<file path="config.mk">
export PLATFORM = ihp-sg13g2
export DESIGN_NAME = choice_capture
export DESIGN_NICKNAME = d
export VERILOG_FILES = /design/src/rtl/choice_capture.sv
export SDC_FILE = /design/constraint.sdc
export NUM_CORES = 1
export LEC_CHECK = 0
export BUFFER_PORTS_ARGS = -buffer_cell sg13g2_buf_2
export CORE_UTILIZATION = 45
export CTS_BUF_LIST = sg13g2_buf_4 sg13g2_buf_8 sg13g2_buf_16
export DETAILED_ROUTE_END_ITERATION = 7
export GPL_TIMING_DRIVEN = 0
export PLACE_DENSITY_LB_ADDON = 0.12
export RECOVER_POWER = 25
export SLEW_MARGIN = 20
export SYNTH_ARGS = -nofsm -noshare
export SYNTH_HDL_FRONTEND = slang
export SYNTH_SLANG_ARGS = --single-unit
</file>
<file path="constraint.sdc">
create_clock -name clk -period 1.25 [get_ports clk]
set_input_delay 0.3125 -clock clk [delete_from_list [all_inputs] [get_ports clk]]
set_output_delay 0.3125 -clock clk [all_outputs]
set_load 0.03 [all_outputs]
</file>
<file path="src/rtl/choice_capture.sv">
// choice_capture: two-player animal selection front end.
// Synchronises the raw key and switches, debounces the key, and captures
// player 1's then player 2's one-hot choice. Both choices are then held with
// choices_valid until the consumer acknowledges them.
module choice_capture #(
  parameter int DEBOUNCE_CYCLES = 500000,
  parameter int CNT_W           = 19
) (
  input  logic       clk,
  input  logic       resetn,
  input  logic [2:0] sw_choice,
  input  logic       key_n,
  input  logic       ack,
  output logic [2:0] player1_choice,
  output logic [2:0] player2_choice,
  output logic       choices_valid,
  output logic       waiting_p1,
  output logic       waiting_p2,
  output logic       invalid_choice
);

  typedef enum logic [1:0] {
    S_P1    = 2'b00,
    S_P2    = 2'b01,
    S_READY = 2'b10
  } state_t;

  localparam logic [CNT_W-1:0] CNT_LAST = CNT_W'(DEBOUNCE_CYCLES - 1);

  // Synchroniser stages.
  logic             kmeta_q, ksync_q;
  logic [2:0]       smeta_q, ssync_q;
  // Debouncer.
  logic [CNT_W-1:0] cnt_q, cnt_d;
  logic             key_db_q, key_db_d;
  logic             key_db_prev_q;
  // Post-reset arming: a key held through reset must be seen released first.
  logic [1:0]       sync_ok_q;
  logic             armed_q;
  logic             press;
  logic             onehot;
  // FSM and captured data.
  state_t           state_q, state_d;
  logic [2:0]       p1_q, p1_d, p2_q, p2_d;
  logic             inv_q, inv_d;

  // Two-flop synchronisers for the asynchronous key and switch inputs.
  always_ff @(posedge clk) begin
    if (!resetn) begin
      kmeta_q <= 1'b1;
      ksync_q <= 1'b1;
      smeta_q <= 3'b000;
      ssync_q <= 3'b000;
    end else begin
      kmeta_q <= key_n;
      ksync_q <= kmeta_q;
      smeta_q <= sw_choice;
      ssync_q <= smeta_q;
    end
  end

  // Debounce: accept a new key level only after it differs for DEBOUNCE_CYCLES cycles.
  always_comb begin
    cnt_d    = '0;
    key_db_d = key_db_q;
    if (ksync_q != key_db_q) begin
      if (cnt_q == CNT_LAST) begin
        key_db_d = ksync_q;
        cnt_d    = '0;
      end else begin
        cnt_d = cnt_q + 1'b1;
      end
    end
  end

  // Debounce state, edge history and arming flag.
  always_ff @(posedge clk) begin
    if (!resetn) begin
      cnt_q         <= '0;
      key_db_q      <= 1'b1;
      key_db_prev_q <= 1'b1;
      sync_ok_q     <= 2'b00;
      armed_q       <= 1'b0;
    end else begin
      cnt_q         <= cnt_d;
      key_db_q      <= key_db_d;
      key_db_prev_q <= key_db_q;
      sync_ok_q     <= {sync_ok_q[0], 1'b1};
      if (sync_ok_q == 2'b11 && ksync_q && key_db_q)
        armed_q <= 1'b1;
    end
  end

  assign press  = armed_q & key_db_prev_q & ~key_db_q;
  assign onehot = (ssync_q == 3'b001) || (ssync_q == 3'b010) || (ssync_q == 3'b100);

  // Capture FSM next-state and data logic.
  always_comb begin
    state_d = state_q;
    p1_d    = p1_q;
    p2_d    = p2_q;
    inv_d   = 1'b0;
    case (state_q)
      S_P1: begin
        if (press) begin
          if (onehot) begin
            p1_d    = ssync_q;
            state_d = S_P2;
          end else begin
            inv_d = 1'b1;
          end
        end
      end
      S_P2: begin
        if (press) begin
          if (onehot) begin
            p2_d    = ssync_q;
            state_d = S_READY;
          end else begin
            inv_d = 1'b1;
          end
        end
      end
      S_READY: begin
        if (ack)
          state_d = S_P1;
      end
      default: state_d = S_P1;
    endcase
  end

  // FSM state, captured choices and invalid pulse register.
  always_ff @(posedge clk) begin
    if (!resetn) begin
      state_q <= S_P1;
      p1_q    <= 3'b000;
      p2_q    <= 3'b000;
      inv_q   <= 1'b0;
    end else begin
      state_q <= state_d;
      p1_q    <= p1_d;
      p2_q    <= p2_d;
      inv_q   <= inv_d;
    end
  end

  assign player1_choice = p1_q;
  assign player2_choice = p2_q;
  assign waiting_p1     = (state_q == S_P1);
  assign waiting_p2     = (state_q == S_P2);
  assign choices_valid  = (state_q == S_READY);
  assign invalid_choice = inv_q;

endmodule

</file>
==> results_tabular.tex, run 1 <==
\begin{tabular}{lr}
\hline
Metric & Value \\
\hline
\multicolumn{2}{l}{\textbf{Floorplanning}} \\
\quad Overall die area & 0.0149 mm² \\
\quad Number of I/O pins & 17 \\
\quad Die boundary height & 122 µm \\
\quad Core outline area & 0.00719 mm² \\
\quad Effective utilization at floorplan & 47.3\% \\
\quad Chip Width & 122 µm \\
\quad Number of placement rows & 22 \\
\quad Tap cells & 0 \\
\multicolumn{2}{l}{\textbf{Pwr}} \\
\quad P per Cell Area & 580 mW/mm² \\
\quad Overall power consumption & 2.42 mW \\
\quad VDD IR-drop max & 3440 µV \\
\quad P\_leak & 201 nW \\
\multicolumn{2}{l}{\textbf{STA}} \\
\quad Final worst clock skew & 0.00622 ns \\
\quad Final Hold Fails & 0 \\
\quad Setup repair after global routing missed its margin & no \\
\quad Final period util & 93.1\% \\
\quad Number of slew-limit violations in the final report & 0 \\
\quad Slew at the pin closest to its max-slew limit & 0.264 ns \\
\quad \# setup viols final & 0 \\
\quad Worst slew margin relative to its limit & 89.5\% \\
\quad Time the worst path needs with I/O delays and setup & 1.16 ns \\
\quad Number of max-fanout violations in the final report & 0 \\
\quad Achievable clock frequency & 859 MHz \\
\multicolumn{2}{l}{\textbf{Synthesis}} \\
\quad Commonest register cell after synthesis & sg13g2\_dfrbpq\_1 \\
\quad Cell type with the largest total area after synthesis & sg13g2\_dfrbpq\_1 \\
\quad Synth Register Bits & 41 \\
\quad Syn\_area\_per\_cell & 19.6 µm² \\
\quad Sequential-to-total area share from yosys stat & 59.1\% \\
\quad Most frequent cells after synthesis & 41 x sg13g2\_dfrbpq\_1, 17 x sg13g2\_and2\_1, 12 x sg13g2\_xnor2\_1 \\
\quad Top-area cell type share of the netlist area & 59.1\% \\
\quad Yosys warning total & 1 \\
\quad Ranking of synthesized cells by area & sg13g2\_dfrbpq\_1 59\%, sg13g2\_xnor2\_1 5.1\%, sg13g2\_and2\_1 4.5\% \\
\quad Number of instances in the synthesized netlist & 173 \\
\quad Post-synth cell types & 24 \\
\quad Most frequent cell after synthesis & sg13g2\_dfrbpq\_1 \\
\quad Total standard cell area after synthesis & 0.00340 mm² \\
\multicolumn{2}{l}{\textbf{Global route}} \\
\quad Antenna violations before repair & 0 \\
\quad Largest net degree at the start of global routing & 9 \\
\quad First-pass GRT wire length & 7680 µm \\
\quad Total congestion overflow after global routing & 0 \\
\quad Total routing resource utilization after global routing & 4.77\% \\
\quad Via count of the first global-routing pass & 1405 \\
\multicolumn{2}{l}{\textbf{Hold path}} \\
\quad Min-Delay Path Class & input pin to flop \\
\multicolumn{2}{l}{\textbf{Detailed routing}} \\
\quad Metal2 Wirelength & 2690 µm \\
\quad Number of remaining DRC errors & 0 \\
\quad Routed wire length per instance & 18.8 µm \\
\quad Via count & 1299 \\
\quad Per-cell via count in the routed design & 5.02 \\
\quad Metal3 wire len & 2100 µm \\
\quad Detailed Route WL & 4870 µm \\
\quad First-pass detailed-route iteration total & 4 \\
\quad Antenna-violating nets left & 0 \\
\quad Wire length on Metal4 & 78 µm \\
\quad Number of design-rule violations left by the first detailed-router iteration & 30 \\
\multicolumn{2}{l}{\textbf{Critical path}} \\
\quad Arrival time at the worst endpoint & 1.28 ns \\
\quad Largest fanout of any net on the critical path & 5 \\
\quad Startpoint type of the worst setup path & flop \\
\quad Register-to-register setup slack & 0.09 ns \\
\quad Critical path class & flop to flop \\
\quad Type of destination of the critical path & flop \\
\quad Worst endpoint required time & 1.37 ns \\
\multicolumn{2}{l}{\textbf{Layout}} \\
\quad Proportion of layout cells with a drive suffix above 1 & 16.2\% \\
\quad Post-layout utilization of the core & 58.0\% \\
\quad Number of diodes & 0 \\
\quad Area Overhead vs Synth & 22.8\% \\
\quad Net total in the final layout & 261 \\
\quad Filler cells & 406 \\
\multicolumn{2}{l}{\textbf{Place}} \\
\quad DP Wirelength & 3380 µm \\
\quad Placer's final routability congestion estimate & 0.454 \\
\quad Count of port buffers added during placement & 16 \\
\multicolumn{2}{l}{\textbf{Clocking}} \\
\quad Max clock buf depth & 2 \\
\quad Root Buffer Master & sg13g2\_buf\_4 \\
\quad Count of clock tree sinks & 41 \\
\quad H-Tree Level Count & 3 \\
\quad Clock buffers created by TritonCTS & 9 \\
\quad Clock-pin slew on the worst setup and hold paths & 0.05 ns \\
\quad TritonCTS clock tree & built \\
\quad Clock insertion delay at the later pin of the skew report & 0.23 ns \\
\multicolumn{2}{l}{\textbf{Status}} \\
\quad Status & complete, no violations \\
\multicolumn{2}{l}{\textbf{Run}} \\
\quad Reported max-cap violation count & 0 \\
\hline
\end{tabular}
## path summary, 6_finish.rpt
check | start | cells after the start | to
min reg2reg | smeta_q[1] | 1 | ssync_q[1]
max reg2reg | cnt_q[0] | 7 | cnt_q[6]
max | cnt_q[0] | 7 | cnt_q[6]
min | sw_choice[0] | 2 | smeta_q[0]
## through the flow
step | setup TNS [ns] | instances | area, µm² | hold WS [ns] | worst slack, ns
finish | 0 | 259 | 4170 | 0.239 | 0.0858
CTS | 0 | 252 | 4090 | 0.207 | 0.00665
global route | 0 | 259 | 4170 | 0.219 | 0.000125
floorplan | 0 | 213 | 3690 | 0.249 | 0.119
global placement | -1.52 | 229 | 3830 | 0.250 | -0.152
detailed placement | -3.60 | 233 | 3860 | 0.253 | -0.416
## cells in the final DEF (no fill, tap or decap), drive strengths merged
master	synthesis	routed
or4	2	2
xnor2	12	12
nor4	6	6
nand4	6	6
or3	5	5
and2	17	17
and3	1	1
nor2	21	21
nand2	6	6
nand3b	3	3
inv	5	12
dfrbpq	41	41
nand3	5	5
o21ai	8	8
a21oi	7	7
nor3	3	3
xor2	4	4
nor2b	2	2
nand2b	6	6
tiehi	1	41
buf	5	44
mux2	7	7
## cells by family after synthesis
family	Yosys count	synth area share [%]
AND/OR/NAND/NOR	83	23.7
flip-flops	41	59.1
XOR/XNOR	16	6.84
AO/OA/AOI/OAI	15	4.01
buffers and inverters	10	2.35
multiplexers	7	3.74
other	1	0.214
## routing by layer
layer	part of all wire, %	global-route usage (%)	up-vias
Metal1	-	-	743
Metal2	55	11.4	541
Metal3	43	8.03	15
Metal4	1.6	0	0
Metal5	0	0	-
## worst max-delay path, stage by stage, from the launching register on
cell	delay [ns]
sg13g2_dfrbpq_2	0.22
sg13g2_nand4_1	0.12
sg13g2_buf_1	0.10
sg13g2_or4_1	0.18
sg13g2_o21ai_1	0.18
sg13g2_buf_8	0.13
sg13g2_buf_1	0.09
sg13g2_nor2_2	0.04
## power by group
part           internal, mW  switching [mW]  total (mW)
clock network         0.281           0.306       0.588
registers              1.77         0.00499        1.78
logic                0.0205          0.0332      0.0537
## sequential cells by signal (all words and copies together) (netlist names)
| register | flops |
|---|---|
| key_db_q | 1 |
| cnt_q | 19 |
| state_q | 2 |
| player2_choice | 3 |
| kmeta_q | 1 |
| key_db_prev_q | 1 |
| armed_q | 1 |
| ssync_q | 3 |
| invalid_choice | 1 |
| sync_ok_q | 2 |
| smeta_q | 3 |
| ksync_q | 1 |
| player1_choice | 3 |
## area by class of cell
cell class	count	area [µm²]	share of cell area (%)
Clock inverter	7	38.1	0.914
Clock buffer	9	131	3.13
Buffer	4	45.4	1.09
Multi-Input combinational cell	121	1350	32.4
Inverter	5	27.2	0.653
Timing Repair Buffer	31	265	6.35
Tie cell	41	298	7.14
Sequential cell	41	2010	48.3
## what timing repair did
item / 4_1_cts / 5_1_grt
pin swaps: 2 / 7
resized for setup: 7 / 6
endpoints found under the setup margin: 14 / 16
setup buffers: 3 / 8
hold buffers: 0 / 0
No activity file was read; power rests on OpenSTA's default activity.
==> run 2: changes to the inputs <==
--- a/config.mk
+++ b/config.mk
@@ -9,7 +9,6 @@
 export CORE_UTILIZATION = 45
 export CTS_BUF_LIST = sg13g2_buf_4 sg13g2_buf_8 sg13g2_buf_16
 export DETAILED_ROUTE_END_ITERATION = 7
-export GPL_TIMING_DRIVEN = 0
 export PLACE_DENSITY_LB_ADDON = 0.12
 export RECOVER_POWER = 25
 export SLEW_MARGIN = 20
==> run 2 against run 1 <==
Sequential power about the same. Utilization down 1.5 points. Cell area down 2.7%. Sequential cell count unchanged. Maximum frequency up 0.34%. Sequential share of layout area up 1.2 points. Count of clock-buffer cells in the layout unchanged. Global-route usage about the same. Non-clock buffer count down 8. Critical path type unchanged. Critical endpoint is now cnt_q[17].
==> results_tabular.tex, run 2 (same netlist as run 1, synthesis figures left out) <==
\begin{tabular}{lr}
\hline
Metric & Value \\
\hline
\multicolumn{2}{l}{\textbf{Layout}} \\
\quad Final Cell Area & 0.00406 mm² (-2.7\%) \\
\quad Filler cells & 386 (-4.9\%) \\
\quad Number of diodes & 0 (unchanged) \\
\quad Net total in the final layout & 253 (-3.1\%) \\
\quad Area Overhead vs Synth & 19.5\% \\
\quad Flip-flop count of the largest register after layout & 19 (unchanged) \\
\quad Area of the multi-input gates & 0.00132 mm² (-2.1\%) \\
\quad Top register by number of flip-flops & cnt\_q \\
\quad Register cell area after layout & 0.00201 mm² (-0.27\%) \\
\quad Most used cells in the layout excluding fill and tap cells & 41 x sg13g2\_dfrbpq\_1, 41 x sg13g2\_tiehi, 17 x sg13g2\_and2\_1, 17 x sg13g2\_buf\_2 \\
\quad Proportion of layout cells with a drive suffix above 1 & 15.5\% (-0.68 points) \\
\multicolumn{2}{l}{\textbf{Clocking}} \\
\quad Count of clock tree sinks & 41 (unchanged) \\
\quad H-Tree Level Count & 3 (unchanged) \\
\quad Clock insertion delay at the later pin of the skew report & 0.23 ns (about the same) \\
\quad Cts-stage hold buffer count & 0 (unchanged) \\
\quad Clock-pin slew on the worst setup and hold paths & 0.04 ns (about the same) \\
\quad Max clock buf depth & 2 (unchanged) \\
\quad Clock buffers created by TritonCTS & 9 (unchanged) \\
\quad TritonCTS clock tree & built \\
\quad Root Buffer Master & sg13g2\_buf\_4 \\
\multicolumn{2}{l}{\textbf{Place}} \\
\quad Placer's final routability congestion estimate & 0.454 (about the same) \\
\quad Count of port buffers added during placement & 16 (unchanged) \\
\quad DP Wirelength & 3470 µm (+2.6\%) \\
\quad Instance area after placement & 0.00385 mm² (-0.38\%) \\
\multicolumn{2}{l}{\textbf{STA}} \\
\quad Achievable clock frequency & 862 MHz (+0.34\%) \\
\quad Setup repair after global routing missed its margin & no \\
\quad Setup total negative slack & 0 ns (unchanged) \\
\quad Final period util & 92.8\% (-0.32 points) \\
\quad Number of max-fanout violations in the final report & 0 (unchanged) \\
\quad Time the worst path needs with I/O delays and setup & 1.16 ns (-0.00396 ns) \\
\quad Final worst clock skew & 0.00590 ns (-0.000325 ns) \\
\quad Final Hold Fails & 0 (unchanged) \\
\quad Worst slew margin relative to its limit & 89.3\% (-0.19 points) \\
\quad Slew at the pin closest to its max-slew limit & 0.269 ns (+0.00465 ns) \\
\quad \# setup viols final & 0 (unchanged) \\
\quad Number of slew-limit violations in the final report & 0 (unchanged) \\
\multicolumn{2}{l}{\textbf{Detailed routing}} \\
\quad Antenna-violating nets left & 0 (unchanged) \\
\quad Number of remaining DRC errors & 0 (unchanged) \\
\quad Per-cell via count in the routed design & 5.14 (+2.5\%) \\
\quad Number of design-rule violations left by the first detailed-router iteration & 45 (+50\%) \\
\quad Via count & 1290 (-0.69\%) \\
\quad Detailed Route WL & 4610 µm (-5.2\%) \\
\quad First-pass detailed-route iteration total & 4 (unchanged) \\
\quad Routed wire length per instance & 18.4 µm (-2.2\%) \\
\multicolumn{2}{l}{\textbf{Critical path}} \\
\quad List of cells traversed by the critical path & nand4\_1 -> or4\_1 -> or3\_1 -> a21oi\_1 \\
\quad Delay contributed by the slowest stage of the critical path & 0.33 ns (+0.11 ns) \\
\quad Crit Reg-Reg Startpoint & cnt\_q[6] \\
\quad Type of destination of the critical path & flop \\
\quad Worst R2R End & cnt\_q[17] \\
\quad Startpoint type of the worst setup path & flop \\
\quad Worst reg-to-reg path cell count & 4 (-3) \\
\quad Critical path class & flop to flop \\
\quad Buffers plus inverters on the worst setup path & 0 (-3) \\
\quad Top Family by Delay on Critical Path & simple AND/OR/NAND/NOR gates \\
\quad Launch point of the worst path & cnt\_q[6] \\
\quad Arrival time at the worst endpoint & 1.26 ns (-0.02 ns) \\
\quad Largest fanout of any net on the critical path & 7 (+2) \\
\quad Register-to-register setup slack & 0.09 ns (about the same) \\
\quad Worst endpoint required time & 1.35 ns (-0.02 ns) \\
\quad Cell type of the slowest stage on the worst timing path & sg13g2\_or4\_1 \\
\multicolumn{2}{l}{\textbf{Global route}} \\
\quad Metal4 layer usage reported by global route & 0\% (unchanged) \\
\quad Via count of the first global-routing pass & 1358 (-3.3\%) \\
\quad Total congestion overflow after global routing & 0 (unchanged) \\
\quad Total routing resource utilization after global routing & 4.74\% (-0.028 points) \\
\quad First-pass GRT wire length & 7700 µm (+0.27\%) \\
\quad Antenna violations before repair & 0 (unchanged) \\
\quad Metal2 usage in global routing & 11.8\% (+0.35 points) \\
\quad Metal3 track utilization from global routing & 7.66\% (-0.37 points) \\
\quad Most congested layer reported by global routing & Metal2 \\
\quad Largest net degree at the start of global routing & 9 (unchanged) \\
\multicolumn{2}{l}{\textbf{Floorplanning}} \\
\quad Number of I/O pins & 17 (unchanged) \\
\quad Core outline area & 0.00719 mm² (unchanged) \\
\quad Overall die area & 0.0149 mm² (unchanged) \\
\quad Number of placement rows & 22 (unchanged) \\
\quad Tap cells & 0 (unchanged) \\
\quad Chip Width & 122 µm (unchanged) \\
\quad Die boundary height & 122 µm (unchanged) \\
\quad Effective utilization at floorplan & 47.3\% (unchanged) \\
\multicolumn{2}{l}{\textbf{Pwr}} \\
\quad VDD IR-drop max & 4230 µV (+23\%) \\
\quad P per Cell Area & 593 mW/mm² (+2.3\%) \\
\quad P\_leak & 211 nW (+5.0\%) \\
\multicolumn{2}{l}{\textbf{Hold path}} \\
\quad Min-Delay Startpoint & sw\_choice[2] \\
\quad Endpoint of the worst hold path & smeta\_q[2] \\
\quad Cells on Worst Hold Path & 2 (unchanged) \\
\quad Min-Delay Path Class & input pin to flop \\
\multicolumn{2}{l}{\textbf{Status}} \\
\quad Status & complete, no violations \\
\multicolumn{2}{l}{\textbf{Run}} \\
\quad Reported max-cap violation count & 0 (unchanged) \\
\hline
\end{tabular}
## run 2: cell types whose count changed in the layout (fill, tap and decap cells not counted), sizes merged
cell,delta
buf,-8
## run 2: what timing repair did
item | 4_1_cts | 5_1_grt
setup endpoints to repair | 0 | 13
resized for setup | 0 | 5
setup buffers | 0 | 2
## run 2: area by class of cell
cell class | count | area share (%)
flip-flops and latches | 41 | 49.5
multi-input cells | 121 | 32.6
tie cells | 41 | 7.33
repair buffers | 27 | 5.77
clock buffers | 9 | 3.22
clock inverters | 7 | 0.939
inverters | 5 | 0.671
## run 2: how the worst max path moves through the flow
| stage | end | slack [ns] | depth (start not counted) |
|---|---|---|---|
| finish | cnt_q[17] | 0.09 | 4 |
| detailed placement | cnt_q[13] | 0.05 | 6 |
| CTS | cnt_q[13] | 0.03 | 6 |
| global placement | cnt_q[8] | 0.08 | 5 |
| floorplan | cnt_q[13] | 0.12 | 5 |
| global route | cnt_q[16] | 0.005 | 4 |
## run 2: power by group
group / switching, mW / total [mW] / internal, mW
Clock: 0.300 / 0.581 / 0.281
Combinational: 0.0334 / 0.0514 / 0.0180
Sequential: 0.00489 / 1.78 / 1.77
Total: 0.338 / 2.41 / 2.07
## run 2: per-layer routing
metal,vias up,wire [µm]
Metal1,728,-
Metal2,549,2540
Metal3,13,2030
Metal4,0,42
Metal5,-,0
## run 2: worst reg2reg max path, stage by stage (launching register included)
cell and delay, ns:
sg13g2_dfrbpq_1 0.25, sg13g2_nand4_1 0.22, sg13g2_or4_1 0.33, sg13g2_or3_1 0.17, sg13g2_a21oi_1 0.07
## run 2: through the flow
step | power [mW] | instances | setup WS, ns | hold slack, ns | util, %
2_1_floorplan | 1.83 | 213 | 0.119 | 0.249 | -
3_3_place_gp | 1.84 | 233 | 0.0842 | 0.249 | 53.5
3_5_place_dp | 1.85 | 233 | 0.0478 | 0.254 | 53.5
4_1_cts | 2.43 | 249 | 0.0323 | 0.230 | 55.9
5_1_grt | 2.50 | 251 | 0.00547 | 0.221 | 56.5
6_report | 2.41 | 251 | 0.0898 | 0.239 | 56.5
==> run 3: changes to the inputs <==
--- a/config.mk
+++ b/config.mk
@@ -6,7 +6,7 @@
 export NUM_CORES = 1
 export LEC_CHECK = 0
 export BUFFER_PORTS_ARGS = -buffer_cell sg13g2_buf_2
-export CORE_UTILIZATION = 45
+export CORE_UTILIZATION = 58
 export CTS_BUF_LIST = sg13g2_buf_4 sg13g2_buf_8 sg13g2_buf_16
 export DETAILED_ROUTE_END_ITERATION = 7
 export PLACE_DENSITY_LB_ADDON = 0.12
==> run 3 against run 2 <==
Routed wire length rose by 9.3%. Global-route usage increased by 1.4 points. Utilization rose by 18 points. Maximum frequency decreased by 0.31%. Count of clock-buffer cells in the layout stayed put. Combinational power up 3%. Cell area about the same. Clock power barely moved. Critical path type unchanged. Critical endpoint is now cnt_q[9]. Largest power group unchanged. Highest routed layer unchanged.
==> results_tabular.tex, run 3 (same netlist as run 1, synthesis figures left out) <==
\begin{tabular}{lr}
\hline
Metric & Value \\
\hline
\multicolumn{2}{l}{\textbf{Pwr}} \\
\quad P per Cell Area & 594 mW/mm² (+0.14\%) \\
\quad Overall power consumption & 2.41 mW (about the same) \\
\quad P\_leak & 105 nW (-50\%) \\
\quad VDD IR-drop max & 2980 µV (-29\%) \\
\multicolumn{2}{l}{\textbf{Clocking}} \\
\quad Root Buffer Master & sg13g2\_buf\_4 \\
\quad Clock-pin slew on the worst setup and hold paths & 0.05 ns (about the same) \\
\quad Clock buffers created by TritonCTS & 9 (unchanged) \\
\quad TritonCTS clock tree & built \\
\quad Clock insertion delay at the later pin of the skew report & 0.22 ns (about the same) \\
\quad Count of clock tree sinks & 41 (unchanged) \\
\quad Max clock buf depth & 2 (unchanged) \\
\quad H-Tree Level Count & 3 (unchanged) \\
\quad Cts-stage hold buffer count & 0 (unchanged) \\
\multicolumn{2}{l}{\textbf{Global route}} \\
\quad Antenna violations before repair & 0 (unchanged) \\
\quad Total routing resource utilization after global routing & 6.11\% (+1.4 points) \\
\quad Total congestion overflow after global routing & 0 (unchanged) \\
\quad First-pass GRT wire length & 8190 µm (+6.5\%) \\
\quad Largest net degree at the start of global routing & 9 (unchanged) \\
\quad Via count of the first global-routing pass & 1373 (+1.1\%) \\
\multicolumn{2}{l}{\textbf{Detailed routing}} \\
\quad Antenna-violating nets left & 0 (unchanged) \\
\quad Per-cell via count in the routed design & 5.38 (+4.7\%) \\
\quad Routed wire length per instance & 20.2 µm (+9.7\%) \\
\quad Via count & 1345 (+4.3\%) \\
\quad Number of remaining DRC errors & 0 (unchanged) \\
\quad First-pass detailed-route iteration total & 4 (unchanged) \\
\quad Detailed Route WL & 5040 µm (+9.3\%) \\
\quad Number of design-rule violations left by the first detailed-router iteration & 70 (+56\%) \\
\multicolumn{2}{l}{\textbf{Critical path}} \\
\quad Critical path class & flop to flop \\
\quad List of cells traversed by the critical path & nor4\_1 -> nand4\_1 -> o21ai\_1 -> buf\_2 -> nor2\_2 \\
\quad Buffers plus inverters on the worst setup path & 1 (+1) \\
\quad Cell type of the slowest stage on the worst timing path & sg13g2\_dfrbpq\_1 \\
\quad Count of cell instances traversed by the critical path & 5 (+1) \\
\quad Arrival time at the worst endpoint & 1.27 ns (about the same) \\
\quad Type of destination of the critical path & flop \\
\quad Worst reg-to-reg path cell count & 5 (+1) \\
\quad Worst endpoint required time & 1.36 ns (about the same) \\
\quad Top Family by Delay on Critical Path & simple AND/OR/NAND/NOR gates \\
\quad Largest fanout of any net on the critical path & 6 (-1) \\
\quad Delay contributed by the slowest stage of the critical path & 0.22 ns (-0.11 ns) \\
\quad Register-to-register setup slack & 0.09 ns (about the same) \\
\quad Startpoint type of the worst setup path & flop \\
\multicolumn{2}{l}{\textbf{Layout}} \\
\quad Most used cells in the layout excluding fill and tap cells & 41 x sg13g2\_tiehi, 40 x sg13g2\_dfrbpq\_1, 19 x sg13g2\_buf\_2, 17 x sg13g2\_and2\_1 \\
\quad Net total in the final layout & 252 (-0.40\%) \\
\quad Flip-flop count of the largest register after layout & 19 (unchanged) \\
\quad Layout Cells excl Fill & 250 (-0.40\%) \\
\quad Most common cell after layout, fill and taps aside & sg13g2\_tiehi \\
\quad Proportion of layout cells with a drive suffix above 1 & 16.8\% (+1.3 points) \\
\quad Number of diodes & 0 (unchanged) \\
\quad Area Overhead vs Synth & 19.4\% (about the same) \\
\quad Top register by number of flip-flops & cnt\_q \\
\multicolumn{2}{l}{\textbf{Place}} \\
\quad Count of port buffers added during placement & 16 (unchanged) \\
\quad Placer's final routability congestion estimate & 0.468 (+3.0\%) \\
\quad DP Wirelength & 3860 µm (+11\%) \\
\quad Placed insts & 234 (+0.43\%) \\
\quad Dpl ws & 0.0461 ns (-0.00169 ns) \\
\multicolumn{2}{l}{\textbf{Floorplanning}} \\
\quad Number of I/O pins & 17 (unchanged) \\
\quad Number of placement rows & 19 (-14\%) \\
\quad Core outline area & 0.00545 mm² (-24\%) \\
\quad Tap cells & 0 (unchanged) \\
\quad Effective utilization at floorplan & 62.4\% (+15 points) \\
\quad Die boundary height & 112 µm (-8.5\%) \\
\quad Overall die area & 0.0124 mm² (-16\%) \\
\quad Chip Width & 112 µm (-8.5\%) \\
\multicolumn{2}{l}{\textbf{STA}} \\
\quad Setup total negative slack & 0 ns (unchanged) \\
\quad Worst slew margin relative to its limit & 90.0\% (+0.71 points) \\
\quad Time the worst path needs with I/O delays and setup & 1.16 ns (+0.00355 ns) \\
\quad Achievable clock frequency & 859 MHz (-0.31\%) \\
\quad Final setup margin & 0.0862 ns (-0.00355 ns) \\
\quad Final Hold Fails & 0 (unchanged) \\
\quad Final worst clock skew & 0.00379 ns (-0.00210 ns) \\
\quad Slew at the pin closest to its max-slew limit & 0.251 ns (-0.0179 ns) \\
\quad Number of slew-limit violations in the final report & 0 (unchanged) \\
\quad \# setup viols final & 0 (unchanged) \\
\quad Final period util & 93.1\% (+0.28 points) \\
\quad Number of max-fanout violations in the final report & 0 (unchanged) \\
\multicolumn{2}{l}{\textbf{Hold path}} \\
\quad Cells on Worst Hold Path & 2 (unchanged) \\
\quad Min-Delay Path Class & input pin to flop \\
\multicolumn{2}{l}{\textbf{Run}} \\
\quad Reported max-cap violation count & 0 (unchanged) \\
\multicolumn{2}{l}{\textbf{Status}} \\
\quad Status & complete, no violations \\
\hline
\end{tabular}
[run 3: cell types whose count changed in the layout (fill, tap and decap cells not counted)]
| cell | before | now |
|---|---|---|
| sg13g2_buf_1 | 9 | 6 |
| sg13g2_buf_2 | 17 | 19 |
| sg13g2_dfrbpq_1 | 41 | 40 |
| sg13g2_dfrbpq_2 | 0 | 1 |
[run 3: area by class of cell]
cell class / instances / area [µm²]
Tie cell: 41 / 298
Timing Repair Buffer: 26 / 230
Multi-Input combinational cell: 121 / 1320
Inverter: 5 / 27.2
Clock buffer: 9 / 131
Fill cell: 242 / 1390
Clock inverter: 7 / 38.1
Sequential cell: 41 / 2010
[run 3: layer usage]
metal	wire length [µm]	track usage (%)
Metal3	1950	8.18
Metal2	2970	17.2
Metal4	121	0.271
Metal5	0	0
[run 3: where the power goes]
part	internal (mW)	total (mW)	switching, mW
logic	0.0185	0.0528	0.0343
registers	1.77	1.78	0.00559
clock network	0.281	0.581	0.300
total	2.07	2.41	0.340
[run 3: worst paths after layout]
path                                   start         end
worst min register to register    smeta_q[0]  ssync_q[0]
worst min-delay path            sw_choice[0]  smeta_q[0]
worst max-delay path                cnt_q[9]    cnt_q[9]
worst max register to register      cnt_q[9]    cnt_q[9]
[run 3: timing repair]
item                                    4_1_cts  5_1_grt
resized for setup                             0        8
endpoints found under the setup margin        0       14
setup buffers                                 0        0
[run 3: through the flow]
step | util, % | hold WS (ns) | instance area [µm²]
2_1_floorplan | - | 0.249 | 3690
3_3_place_gp | 70.8 | 0.250 | 3850
3_5_place_dp | 70.8 | 0.260 | 3850
4_1_cts | 73.9 | 0.229 | 4020
5_1_grt | 74.5 | 0.214 | 4060
6_report | 74.5 | 0.235 | 4060
